--- src/rtl/fetch_stage_pkg.sv ---
// Shared types and constants for the IF stage.
package fetch_stage_pkg;

  localparam int unsigned XLEN_DEFAULT = 32;
  localparam logic [31:0] NOP_INST     = 32'h0000_0013;
  localparam int unsigned PC_INCREMENT = 4;

  typedef enum logic [1:0] {
    S_IDLE,
    S_FETCH,
    S_HOLD,
    S_DRAIN
  } fetch_state_e;

endpackage

--- src/rtl/fetch_skid_buffer.sv ---
// One-entry holding register for a response that arrives while ID is stalled.
import fetch_stage_pkg::*;

module fetch_skid_buffer #(
  parameter int unsigned XLEN = XLEN_DEFAULT
) (
  input  logic            clk,
  input  logic            rst_n,
  input  logic            load,
  input  logic            drain,
  input  logic            clear,
  input  logic [XLEN-1:0] load_inst,
  input  logic [XLEN-1:0] load_pc,
  output logic [XLEN-1:0] inst,
  output logic [XLEN-1:0] pc,
  output logic            valid
);

  logic [XLEN-1:0] inst_q, inst_d;
  logic [XLEN-1:0] pc_q, pc_d;
  logic            valid_q, valid_d;

  // Clear wins over load, load wins over drain.
  always_comb begin
    inst_d  = inst_q;
    pc_d    = pc_q;
    valid_d = valid_q;
    if (clear) begin
      valid_d = 1'b0;
    end else if (load) begin
      inst_d  = load_inst;
      pc_d    = load_pc;
      valid_d = 1'b1;
    end else if (drain) begin
      valid_d = 1'b0;
    end
  end

  // Entry register.
  always_ff @(posedge clk or negedge rst_n) begin
    if (!rst_n) begin
      inst_q  <= XLEN'(NOP_INST);
      pc_q    <= '0;
      valid_q <= 1'b0;
    end else begin
      inst_q  <= inst_d;
      pc_q    <= pc_d;
      valid_q <= valid_d;
    end
  end

  assign inst  = inst_q;
  assign pc    = pc_q;
  assign valid = valid_q;

endmodule

--- src/rtl/fetch_stage.sv ---
// IF stage: PC generation, imem request handshake and IF/ID register.
// Optional macro FETCH_PERF_CNT_EN adds stall_cycles / flush_count counters.
import fetch_stage_pkg::*;

module fetch_stage #(
  parameter int unsigned     XLEN     = XLEN_DEFAULT,
  parameter logic [XLEN-1:0] RESET_PC = '0
) (
  input  logic            clk,
  input  logic            rst_n,
  input  logic            insert_nop,
  input  logic            redirect_valid,
  input  logic [XLEN-1:0] redirect_pc,
  output logic            imem_req,
  output logic [XLEN-1:0] imem_addr,
  input  logic            imem_ready,
  input  logic [XLEN-1:0] imem_rdata,
  output logic [XLEN-1:0] if_id_inst,
  output logic [XLEN-1:0] if_id_pc,
`ifdef FETCH_PERF_CNT_EN
  output logic [31:0]     stall_cycles,
  output logic [31:0]     flush_count,
`endif
  output logic            if_id_valid
);

  fetch_state_e    state_q, state_d;
  logic [XLEN-1:0] pc_q, pc_d;
  logic [XLEN-1:0] target_q, target_d;
  logic            req_q, req_d;
  logic [XLEN-1:0] inst_q, inst_d;
  logic [XLEN-1:0] ifpc_q, ifpc_d;
  logic            ifv_q, ifv_d;

  logic            skid_load, skid_drain, skid_clear;
  logic [XLEN-1:0] skid_inst, skid_pc;
  logic            skid_valid;
  logic [XLEN-1:0] redirect_tgt;

  assign redirect_tgt = {redirect_pc[XLEN-1:2], 2'b00};

  fetch_skid_buffer #(.XLEN(XLEN)) u_skid (
    .clk       (clk),
    .rst_n     (rst_n),
    .load      (skid_load),
    .drain     (skid_drain),
    .clear     (skid_clear),
    .load_inst (imem_rdata),
    .load_pc   (pc_q),
    .inst      (skid_inst),
    .pc        (skid_pc),
    .valid     (skid_valid)
  );

  // Next state: redirect flushes first, then stall, then normal fetch.
  always_comb begin
    state_d    = state_q;
    pc_d       = pc_q;
    target_d   = target_q;
    inst_d     = inst_q;
    ifpc_d     = ifpc_q;
    ifv_d      = ifv_q;
    skid_load  = 1'b0;
    skid_drain = 1'b0;
    skid_clear = 1'b0;

    if (redirect_valid) begin
      ifv_d      = 1'b0;
      inst_d     = XLEN'(NOP_INST);
      skid_clear = 1'b1;
    end

    case (state_q)
      S_IDLE: begin
        if (redirect_valid) pc_d = redirect_tgt;
        state_d = S_FETCH;
      end
      S_FETCH: begin
        if (redirect_valid) begin
          // A completing response is dropped; an outstanding one must drain.
          if (imem_ready) begin
            pc_d = redirect_tgt;
          end else begin
            target_d = redirect_tgt;
            state_d  = S_DRAIN;
          end
        end else if (imem_ready) begin
          pc_d = pc_q + XLEN'(PC_INCREMENT);
          if (insert_nop) begin
            skid_load = 1'b1;
            state_d   = S_HOLD;
          end else begin
            inst_d = imem_rdata;
            ifpc_d = pc_q;
            ifv_d  = 1'b1;
          end
        end
      end
      S_HOLD: begin
        if (redirect_valid) begin
          pc_d    = redirect_tgt;
          state_d = S_FETCH;
        end else if (!insert_nop) begin
          inst_d     = skid_inst;
          ifpc_d     = skid_pc;
          ifv_d      = skid_valid;
          skid_drain = 1'b1;
          state_d    = S_FETCH;
        end
      end
      S_DRAIN: begin
        // Old request stays on the bus; its response is discarded.
        if (redirect_valid) target_d = redirect_tgt;
        if (imem_ready) begin
          pc_d    = redirect_valid ? redirect_tgt : target_q;
          state_d = S_FETCH;
        end
      end
      default: state_d = S_IDLE;
    endcase

    req_d = (state_d == S_FETCH) || (state_d == S_DRAIN);
  end

  // State, PC and IF/ID registers.
  always_ff @(posedge clk or negedge rst_n) begin
    if (!rst_n) begin
      state_q  <= S_IDLE;
      pc_q     <= RESET_PC;
      target_q <= '0;
      req_q    <= 1'b0;
      inst_q   <= XLEN'(NOP_INST);
      ifpc_q   <= '0;
      ifv_q    <= 1'b0;
    end else begin
      state_q  <= state_d;
      pc_q     <= pc_d;
      target_q <= target_d;
      req_q    <= req_d;
      inst_q   <= inst_d;
      ifpc_q   <= ifpc_d;
      ifv_q    <= ifv_d;
    end
  end

  assign imem_req    = req_q;
  assign imem_addr   = pc_q;
  assign if_id_inst  = inst_q;
  assign if_id_pc    = ifpc_q;
  assign if_id_valid = ifv_q;

`ifdef FETCH_PERF_CNT_EN
  logic [31:0] stall_q, stall_d;
  logic [31:0] flush_q, flush_d;

  // Saturating event counters.
  always_comb begin
    stall_d = stall_q;
    flush_d = flush_q;
    if (insert_nop && (stall_q != 32'hFFFF_FFFF))     stall_d = stall_q + 32'd1;
    if (redirect_valid && (flush_q != 32'hFFFF_FFFF)) flush_d = flush_q + 32'd1;
  end

  // Counter registers.
  always_ff @(posedge clk or negedge rst_n) begin
    if (!rst_n) begin
      stall_q <= '0;
      flush_q <= '0;
    end else begin
      stall_q <= stall_d;
      flush_q <= flush_d;
    end
  end

  assign stall_cycles = stall_q;
  assign flush_count  = flush_q;
`endif

endmodule

--- config.mk ---
export PLATFORM = ihp-sg13g2
export DESIGN_NAME = fetch_stage
export DESIGN_NICKNAME = d
export VERILOG_FILES = /design/src/rtl/fetch_stage_pkg.sv /design/src/rtl/fetch_skid_buffer.sv /design/src/rtl/fetch_stage.sv
export SDC_FILE = /design/constraint.sdc
export NUM_CORES = 1
export LEC_CHECK = 0
export BUFFER_PORTS_ARGS = -buffer_cell sg13g2_buf_2
export CAP_MARGIN = 10
export CORE_ASPECT_RATIO = 0.8
export CORE_MARGIN = 24
export CORE_UTILIZATION = 45
export CTS_CLUSTER_DIAMETER = 60
export DETAILED_ROUTE_END_ITERATION = 6
export PLACE_DENSITY = 0.65
export SYNTH_ARGS = -nofsm -noshare
export SYNTH_HDL_FRONTEND = slang
export SYNTH_HIERARCHICAL = 1
export SYNTH_SLANG_ARGS = --single-unit
--- constraint.sdc ---
create_clock -name clk -period 3.5 [get_ports clk]
set_clock_uncertainty 0.15 [all_clocks]
set_input_delay 0.7 -clock clk [delete_from_list [all_inputs] [get_ports clk]]
set_output_delay 0.7 -clock clk [all_outputs]
set_load 0.05 [all_outputs]
* After elaboration in Yosys (flattened, before gate mapping) *
Index checks and enable logic that the tools add are counted.

cells by class
  add/sub/neg operators = 1
  $mul = 0
  div/mod/pow operators = 0
  magnitude comparators = 0
  equality and inequality tests = 14
  shift-type cells = 0
  mux-type cells = 49
  bitwise logic cells = 1
  reduce and logical (&&, ||, !) cells = 10

operators by type and width
  operator                                                number
  two-way mux 32 bit                                      19
  case mux 32 bit (2 select lines)                        3
  case mux 32 bit (3 select lines)                        1
  adder 32 x 3 -> 32 bit (second input constant)          1
  two-way mux 1 bit                                       17
  inequality test 2 bit (second input constant)           8
  two-way mux 2 bit                                       7
  case mux 2 bit (4 select lines)                         1
  == test 2 bit (second input constant)                   3
  AND reduction 3 bit                                     2
  AND reduction 6 bit                                     1
  == test 2 x 1 -> 1 bit (second input constant)          2
  nonzero test 2 bit                                      2
  nonzero test 3 bit                                      1
  zero test 2 bit                                         1
  inequality test 2 x 1 -> 1 bit (second input constant)  1
  case mux 1 bit (2 select lines)                         1
  AND reduction 2 bit                                     1
  OR reduction 2 bit                                      1
  logical OR 1 bit                                        1
  inverter 1 bit                                          1

storage, ports and cells
  flip-flop bits (word level) = 197
  latch bits = 0
  RAM bits = 0
  bits in read-only memories = 0
  input bits = 69
  output and inout bits = 98
  memories = 0

* Longest topological paths before layout *
Gate-level depths: netlist of the first run.

  word-level depth = 6
  gate-level depth with buffers = 9
  depth with buffers taken out = 5

* Hierarchy *
Netlist of the first run, hierarchy kept.

by module, submodules not included
  module             instances  cells an instance  area an instance (sq um)
  fetch_stage        1          760                12,252.7
  fetch_skid_buffer  1          146                4,710.2

* Least setup slack after synthesis of the first run *
No wires, ideal clock.

  path kind = input port to flip-flop
  start = input redirect_valid
  end = register u_skid.pc_q[2] (netlist: u_skid/pc[2])
  setup time = 124 ps
  data arrival time = 1,832 ps
  path slack = 1,394 ps
  stages on the path = 9
  path through = buf_1 > buf_1 > nor2_1 > buf_1 > and3_1 > nor2b_2 > buf_8 > buf_16 > mux2_1

between the ends
  word-level cells in the longest chain between the ends = 3
  elaborated cells between the ends (all ways) = 5
  classes of those cells = mux: 3; bitwise: 1; reduce/logical: 1

RTL lines
  item                           line                     RTL
  from (decl)                    fetch_stage.sv:12        input logic redirect_valid,
  two-way mux 1 bit              fetch_stage.sv:79        if (redirect_valid) begin
  two-way mux 1 bit              fetch_stage.sv:73        case (state_q)
  named net skid_load            fetch_stage.sv:35        logic skid_load, skid_drain, skid_clear;
  AND reduction 2 bit (no line)  -
  to (signal assigned)           fetch_skid_buffer.sv:47  pc_q <= pc_d;
  to (decl)                      fetch_skid_buffer.sv:20  logic [XLEN-1:0] pc_q, pc_d;

The timed path passes the listed nets, and every way through them passes these cells.
A chain may end at the register's enable or synchronous reset.

* Worst setup path in the final report of the first run *
  start = input redirect_valid
  end = register pc_q[21] (netlist: imem_addr[21])

between the ends
  word-level cells in the longest chain between the ends = 3
  elaborated cells between the ends (all ways) = 6
  classes of those cells = eq/ne: 1; mux: 4; reduce/logical: 1

RTL lines
  item                              line                RTL
  two-way mux 32 bit                -
  two-way mux 32 bit                fetch_stage.sv:114  if (imem_ready) begin
  case mux 32 bit (3 select lines)  fetch_stage.sv:73
  to (signal assigned)              fetch_stage.sv:137  pc_q <= pc_d;
  to (decl)                         fetch_stage.sv:28   logic [XLEN-1:0] pc_q, pc_d;

Parallel ways exist; a longest one is shown, timed or not. The select of a mux whose other input is x is not followed.

==> results by group, run 1 <==
Run status
  – Status: finished with violations
  – Failing checks: fanout limit

Worst setup path
  – Crit path launch type: input pin
  – CP endpoint kind: flop
  – Crit-path max FO: 8
  – Crit-path leading delay family: buffers and inverters
  – Critical path buffer and inverter count: 7
  – CP dominant cell by count: buf_1
  – WS Path Type: in -> reg
  – Worst path required time: about 3.6 ns
  – Critical-path top delay cell: buf_1
  – Worst path cell trace: buf_2, buf_1, buf_1, buf_1, buf_1, nand2_1, buf_1, buf_1, o21ai_1, o21ai_1, and2_1
  – Slowest stage delay, CP: 0.22 ns
  – CP Data Arrival Time: roughly 2.4 ns

STA
  – Final worst path period need: ~2.3 ns
  – Max-fanout violation count: 1
  – Unrepaired setup endpoints after global routing: no
  – Max Clock Freq: around 0.44 GHz
  – # setup viols final: 0
  – Pins Over Slew Limit: 0
  – Hold slack: approximately 0.12 ns
  – Final Cycle Share: 64.72%
  – Worst-margin pin slew: approximately 0.47 ns
  – Setup Total Neg Slack: 0 ns
  – Slew margin rel.: around four fifths
  – Fin. Hold Viols: 0

Drt
  – Post-route ant nets: 0
  – Drt wl/cell: about 32 um
  – Initial drt markers: 420
  – Drt first pass iters: 4
  – DR vias/cell: roughly 6.4
  – Total Wirelength: 36.92 mm
  – Remaining DRCs: 0
  – Vias: 7,430

Synth
  – Synth cell types: 30
  – Syn Inst Count: 906
  – Most common cell in the netlist: dfrbpq_1
  – Post-Syn Nets: just under 1,000
  – Yosys top cell area share: ~57%
  – Synth Warn #: 4
  – Synthesized cell area: 16,960 um2
  – Post-synthesis area per instance: ~19 um2
  – Synth area leader: dfrbpq_1
  – #FFs+latches synth: 196
  – Register area share after synthesis: a little under three fifths
  – Synth cell count leaders: 196 x dfrbpq_1, 96 x a21oi_1, 94 x mux2_1
  – Ys flop type: dfrbpq_1
  – Ranking of synthesized cells by area: dfrbpq_1 57%, mux2_1 10%, a21oi_1 5.1%

Die
  – Tap Count: 0
  – Height of the die: around 220 um
  – Io pins: between 150 and 200
  – Initial Util: between 40% and 50%
  – Die Wd: 265.1 um
  – Total core area: roughly 37,000 um2
  – Site row count: 45
  – Die area: 58,760 um2

Power
  – Int Pwr: between 5000 and 6000 uW
  – Part of the power in combinational logic: 16.9%
  – Switching part of the total power: a little under a quarter
  – Net load switching power: 1678 uW
  – Reg power frac: a little over half
  – Clk pwr share: 28.3%
  – Pwr/cell area: around 360 nW/um2
  – P_leak: around 1.2 uW
  – VDD IR-drop max: 0.005112 V

Layout
  – Layout Nets: between 1,000 and 1,500
  – Design Area, Final: 20,030 um2
  – Fin cells: between 1,000 and 1,500
  – Post-layout util: 54.27%
  – Synth-to-layout area growth: 18.06%
  – ANT cells: 0
  – Ratio of cells with drive above 1 in the final layout: a little under a fifth

Global routing
  – Number of global-route vias before repair: between 7,000 and 8,000
  – Grt total ovfl: 0
  – Pin count of the biggest net entering global routing: 17
  – Initial antenna violation count: 0
  – Total track usage: about 8.2%
  – First-pass GRT wire length: approximately 56 mm

Clock tree
  – Post_cts resized: 0
  – Total CTS buffers: 49
  – Htree depth: 5
  – Post-CTS Hold Buffers: 0
  – TritonCTS clock tree: built
  – Clock-pin slew on the worst setup and hold paths: around 0.030 ns
  – Setup Buffers After CTS: 0
  – CTS max path bufs: 3
  – Worst skew pair latency: about 0.38 ns
  – Root Buffer: buf_8
  – Clock Sinks: 196

Place
  – Placer Congestion: approximately 0.5
  – PortBufs: between 150 and 200
  – Dpl cell area: around 19,000 um2
  – Detail Placement HPWL: ~29 mm
  – Placed instance count: roughly 1,100

Flow run
  – Max_cap viols: 0

Hold path
  – Worst hold-check path type: reg -> reg
[cells in the final DEF (no fill, tap or decap), drive strengths merged]
cell and count:
and3 13, buf 323, o21ai 60, or2 2, a21o 12, mux2 94, xor2 1, nand3b 1
nor4 9, xnor2 7, a21oi 96, or4 1, nand3 12, nor2 78, and2 17, nand2b 21
nand2 90, nor3 10, nor2b 6, inv 45, and4 1, nand4 9, dfrbpq 196, a22oi 46
a221oi 16
[metrics by stage]
stage | power, uW | worst slack (ns)
after floorplan | 4770 | 1.394
after global placement | 5177 | 0.9094
after detailed placement | 5204 | 0.8894
after CTS | 7248 | 1.273
after global routing | 7474 | 1.063
final | 7213 | 1.235
[path summary, 6_finish.rpt]
kind	from	endpoint	slack [ns]	cells past startpoint
worst min register to register	target_q[1]	target_q[1]	0.12	1
max in group asynchronous	rst_n	if_id_pc[18]	1.88	5
worst min-delay path	target_q[1]	target_q[1]	0.12	1
worst max-delay path	redirect_valid	imem_addr[21]	1.23	11
min in group asynchronous	rst_n	target_q[6]	0.43	1
worst max register to register	state_q[0]	u_skid/pc[22]	1.29	7
[registers in the layout, summed over array words and instances (netlist names)]
name / cells
u_skid/valid: 1
state_q: 2
if_id_inst: 32
u_skid/inst: 32
if_id_pc: 32
u_skid/pc: 32
target_q: 32
imem_addr: 32
if_id_valid: 1
[cell type report]
type	count	area [um2]
Clock buffer	49	1504
Multi-Input combinational cell	602	6389
Inverter	41	223.2
Timing Repair Buffer	274	2290
Clock inverter	4	21.77
Fill cell	2011	16880
Sequential cell	196	9602
[power by group through the flow]
stage          sequential, uW  clock, uW  combinational, uW
2_1_floorplan            4270          0                496
3_3_place_gp             3970          0               1210
3_5_place_dp             3980          0               1230
4_1_cts                  3960       2060               1230
5_1_grt                  4000       2160               1320
6_report                 3950       2040               1220
[worst reg2reg max path, stage by stage (launching register included)]
cell,delay [ns]
dfrbpq_1,0.24
nand2b_1,0.14
nor2_1,0.30
and3_1,0.22
nor2b_2,0.27
buf_1,0.28
buf_1,0.27
mux2_1,0.21
[layer usage]
metal,vias up,GRT usage [%],wire length [um],share of wire (%)
Metal1,3831,-,-,-
Metal2,3490,20.02,19510,53
Metal3,109,13.35,16550,45
Metal4,0,0.1337,867,2.3
Metal5,-,0,0,0
[kinds of logic after synthesis]
family                    Yosys count  synth area share, %
xor gates and xnor gates            8               0.6846
muxes                              94                10.05
buffers and inverters             108                5.744
and+or+nand+nor                   270                13.36
AOI/OAI and AO/OA                 230                13.55
DFF                               196                56.60
(Power assumes the default switching activity.)
==> run 2, diff against run 1 <==
--- a/config.mk
+++ b/config.mk
@@ -12,7 +12,7 @@
 export CORE_UTILIZATION = 45
 export CTS_CLUSTER_DIAMETER = 60
 export DETAILED_ROUTE_END_ITERATION = 6
-export PLACE_DENSITY = 0.65
+export PLACE_DENSITY = 0.68
 export SYNTH_ARGS = -nofsm -noshare
 export SYNTH_HDL_FRONTEND = slang
 export SYNTH_HIERARCHICAL = 1
==> constraint.sdc (replaced) <==
create_clock -name clk -period 2.05 [get_ports clk]
set_clock_uncertainty 0.15 [all_clocks]
set_input_delay 0.41 -clock clk [delete_from_list [all_inputs] [get_ports clk]]
set_output_delay 0.41 -clock clk [all_outputs]
set_load 0.05 [all_outputs]
==> run 2 against run 1 <==
The flow still finishes with violations (fanout limit). Non-clock buffer count increased by 24. Sequential share of layout area decreased by 0.67 points. Critical path type is now reg -> reg. Cell count increased by 2.1%. Final area increased by 1.4%. Critical path depth decreased by 3. Clock power increased by 71%. Total power increased by 71%. Largest cell class unchanged. Worst setup slack got worse by 0.95 ns.
==> results by group, run 2 (synthesis gave the netlist of run 1 again) <==
Run status
  – Status: finished with violations (unchanged)
  – Failing checks: fanout limit (unchanged)

STA
  – Max Clock Freq: between 0.5 and 0.6 GHz
  – Final Cycle Share: between 80% and 90%
  – Fin. Hold Viols: 0 (unchanged)
  – Unrepaired setup endpoints after global routing: no (unchanged)
  – Final worst path period need: about 1.8 ns
  – Slew margin rel.: 79.58% (was 81.33%)
  – Max-fanout violation count: 1 (unchanged)
  – Pins Over Slew Limit: 0 (unchanged)
  – # setup viols final: 0 (unchanged)
  – Worst-margin pin slew: 0.5119 ns (was 0.4681 ns)
  – Hold slack: 0.08424 ns (was 0.1242 ns)
  – Setup Total Neg Slack: 0 ns (unchanged)

Worst setup path
  – Worst path required time: 2.12 ns (was 3.61 ns)
  – CP Data Arrival Time: 1.83 ns (was 2.37 ns)
  – Worst reg-to-reg path cell count: 8 (was 7)
  – WS Path Type: reg -> reg (was in -> reg)
  – Slowest stage delay, CP: 0.24 ns (was 0.22 ns)
  – CP endpoint kind: flop (unchanged)
  – Critical-path top delay cell: dfrbpq_1 (was buf_1)
  – FF-to-FF End: imem_addr[20] (was u_skid/pc[22])
  – Crit path launch type: flop (was input pin)
  – Worst path cell trace: buf_1, buf_1, buf_1, buf_1, o21ai_1, nand2_1, o21ai_1, a221oi_1 (was buf_2, buf_1, buf_1, buf_1, buf_1, nand2_1, buf_1, buf_1, o21ai_1, o21ai_1, and2_1)
  – Worst Setup EP: imem_addr[20] (was imem_addr[21])
  – R2R Setup Slk: 0.28 ns (was 1.29 ns)
  – Crit-path max FO: 8 (unchanged)
  – Reg2Reg Launch Point: state_q[1] (was state_q[0])
  – Critical Path Start: state_q[1] (was redirect_valid)
  – CP dominant cell by count: buf_1 (unchanged)

Drt
  – DR vias/cell: 6.380 (was 6.372)
  – Remaining DRCs: 0 (unchanged)
  – Initial drt markers: 377 (was 420)
  – Post-route ant nets: 0 (unchanged)
  – Total Wirelength: 37.88 mm (was 36.92 mm)
  – Vias: 7,592 (was 7,430)
  – Drt wl/cell: 31.83 um (was 31.66 um)
  – Drt first pass iters: 5 (was 4)

Layout
  – Most frequent cells in the layout: 196 x dfrbpq_1, 182 x buf_2, 110 x buf_1 (was 196 x dfrbpq_1, 166 x buf_2, 108 x buf_1)
  – ANT cells: 0 (unchanged)
  – Synth-to-layout area growth: 19.73% (was 18.06%)
  – Ratio of cells with drive above 1 in the final layout: 20.25% (was 18.78%)
  – Fill cell count: 2,013 (was 2,011)
  – Commonest non-fill, non-tap cell in the layout: dfrbpq_1 (unchanged)
  – Storage cell area: 9602 um2 (unchanged)
  – Multi-input gate area: 6389 um2 (unchanged)
  – Fin cells: 1,190 (was 1,166)
  – Layout Nets: 1,257 (was 1,233)

Place
  – Detail Placement HPWL: 29.43 mm (was 28.70 mm)
  – PortBufs: 164 (unchanged)
  – Placer Congestion: 0.4922 (was 0.4920)
  – Placed instance count: 1,137 (was 1,113)

Global routing
  – First-pass GRT wire length: 57.12 mm (was 55.69 mm)
  – GR Util Metal4: 0% (was 0.1337%)
  – Metal3 Track Usage GR: 14.06% (was 13.35%)
  – Grt total ovfl: 0 (unchanged)
  – Initial antenna violation count: 0 (unchanged)
  – Pin count of the biggest net entering global routing: 17 (unchanged)
  – Total track usage: 8.437% (was 8.198%)
  – Layer with the highest usage: Metal2 (unchanged)
  – Number of global-route vias before repair: 7,863 (was 7,859)
  – Metal2 Use GR: 20.32% (was 20.02%)

Hold path
  – Worst hold-check path type: in -> reg (was reg -> reg)
  – Hold Path Cell Cnt: 2 (was 1)

Die
  – Die Wd: 265.1 um (unchanged)
  – Initial Util: 45.97% (unchanged)
  – Tap Count: 0 (unchanged)
  – Height of the die: 221.7 um (unchanged)
  – Io pins: 167 (unchanged)
  – Die area: 58,760 um2 (unchanged)
  – Site row count: 45 (unchanged)
  – Total core area: 36,900 um2 (unchanged)

Clock tree
  – CTS max path bufs: 3 (unchanged)
  – Post-CTS Hold Buffers: 0 (unchanged)
  – Post_cts resized: 0 (unchanged)
  – Worst skew pair latency: 0.37 ns (was 0.38 ns)
  – TritonCTS clock tree: built (unchanged)
  – Total CTS buffers: 49 (unchanged)
  – Clock Sinks: 196 (unchanged)
  – Root Buffer: buf_8 (unchanged)
  – Setup Buffers After CTS: 0 (unchanged)
  – Clock-pin slew on the worst setup and hold paths: 0.03 ns (about the same)
  – Htree depth: 5 (unchanged)

Flow run
  – Max_cap viols: 0 (unchanged)

Power
  – Pwr/cell area: 608.5 nW/um2 (was 360.1 nW/um2)
  – P_leak: 1.167 uW (was 1.183 uW)
  – VDD IR-drop max: 0.006640 V (was 0.005112 V)
run 2: changes by cell type in the layout (fill, tap and decap cells not counted):
cell and delta:
buf_4 +2, buf_8 +4, buf_1 +2, buf_2 +16
run 2: final cells by class:
type,count,area share (%)
Clock buffer,49,7.405
Clock inverter,4,0.1072
Inverter,41,1.099
Multi-Input combinational cell,602,31.45
Sequential cell,196,47.27
Timing Repair Buffer,298,12.67
run 2: worst min-delay path by stage:
stage                        start               to  slack, ns
global placement       target_q[1]      target_q[1]       0.12
finish              imem_rdata[17]  u_skid/inst[17]       0.08
global route         imem_rdata[8]    if_id_inst[8]       0.05
detailed placement     target_q[0]      target_q[0]       0.12
CTS                 imem_rdata[17]  u_skid/inst[17]       0.06
floorplan              target_q[0]      target_q[0]       0.11
run 2: worst max-delay path: cells and delay by family, from the launching register on:
family | cells | cell delay, ns
buffers and inverters | 4 | 0.84
AOI/OAI and AO/OA | 3 | 0.31
DFF | 1 | 0.24
and+or+nand+nor | 1 | 0.07
run 2: through the flow:
| step | worst slack, ns | instance area (um2) | utilization (%) | power (uW) |
|---|---|---|---|---|
| final | 0.2849 | 20310 | 55.04 | 12360 |
| after global routing | 0.1345 | 20310 | 55.04 | 12800 |
| after CTS | 0.3022 | 20310 | 55.04 | 12420 |
| after detailed placement | 0.2156 | 18790 | 50.90 | 8926 |
| after global placement | 0.2530 | 18790 | 50.90 | 8871 |
| after floorplan | 0.2331 | 16960 | - | 8144 |
run 2: metal layers:
metal | vias to the layer above | wire [um]
Metal2 | 3519 | 19560
Metal4 | 7 | 847
Metal1 | 3900 | -
Metal5 | - | 31
Metal3 | 166 | 17440
run 2: power by group:
| part | internal, uW | switching [uW] | total, uW |
|---|---|---|---|
| registers | 6360 | 369 | 6730 |
| clock network | 2320 | 1170 | 3490 |
| logic | 789 | 1350 | 2140 |
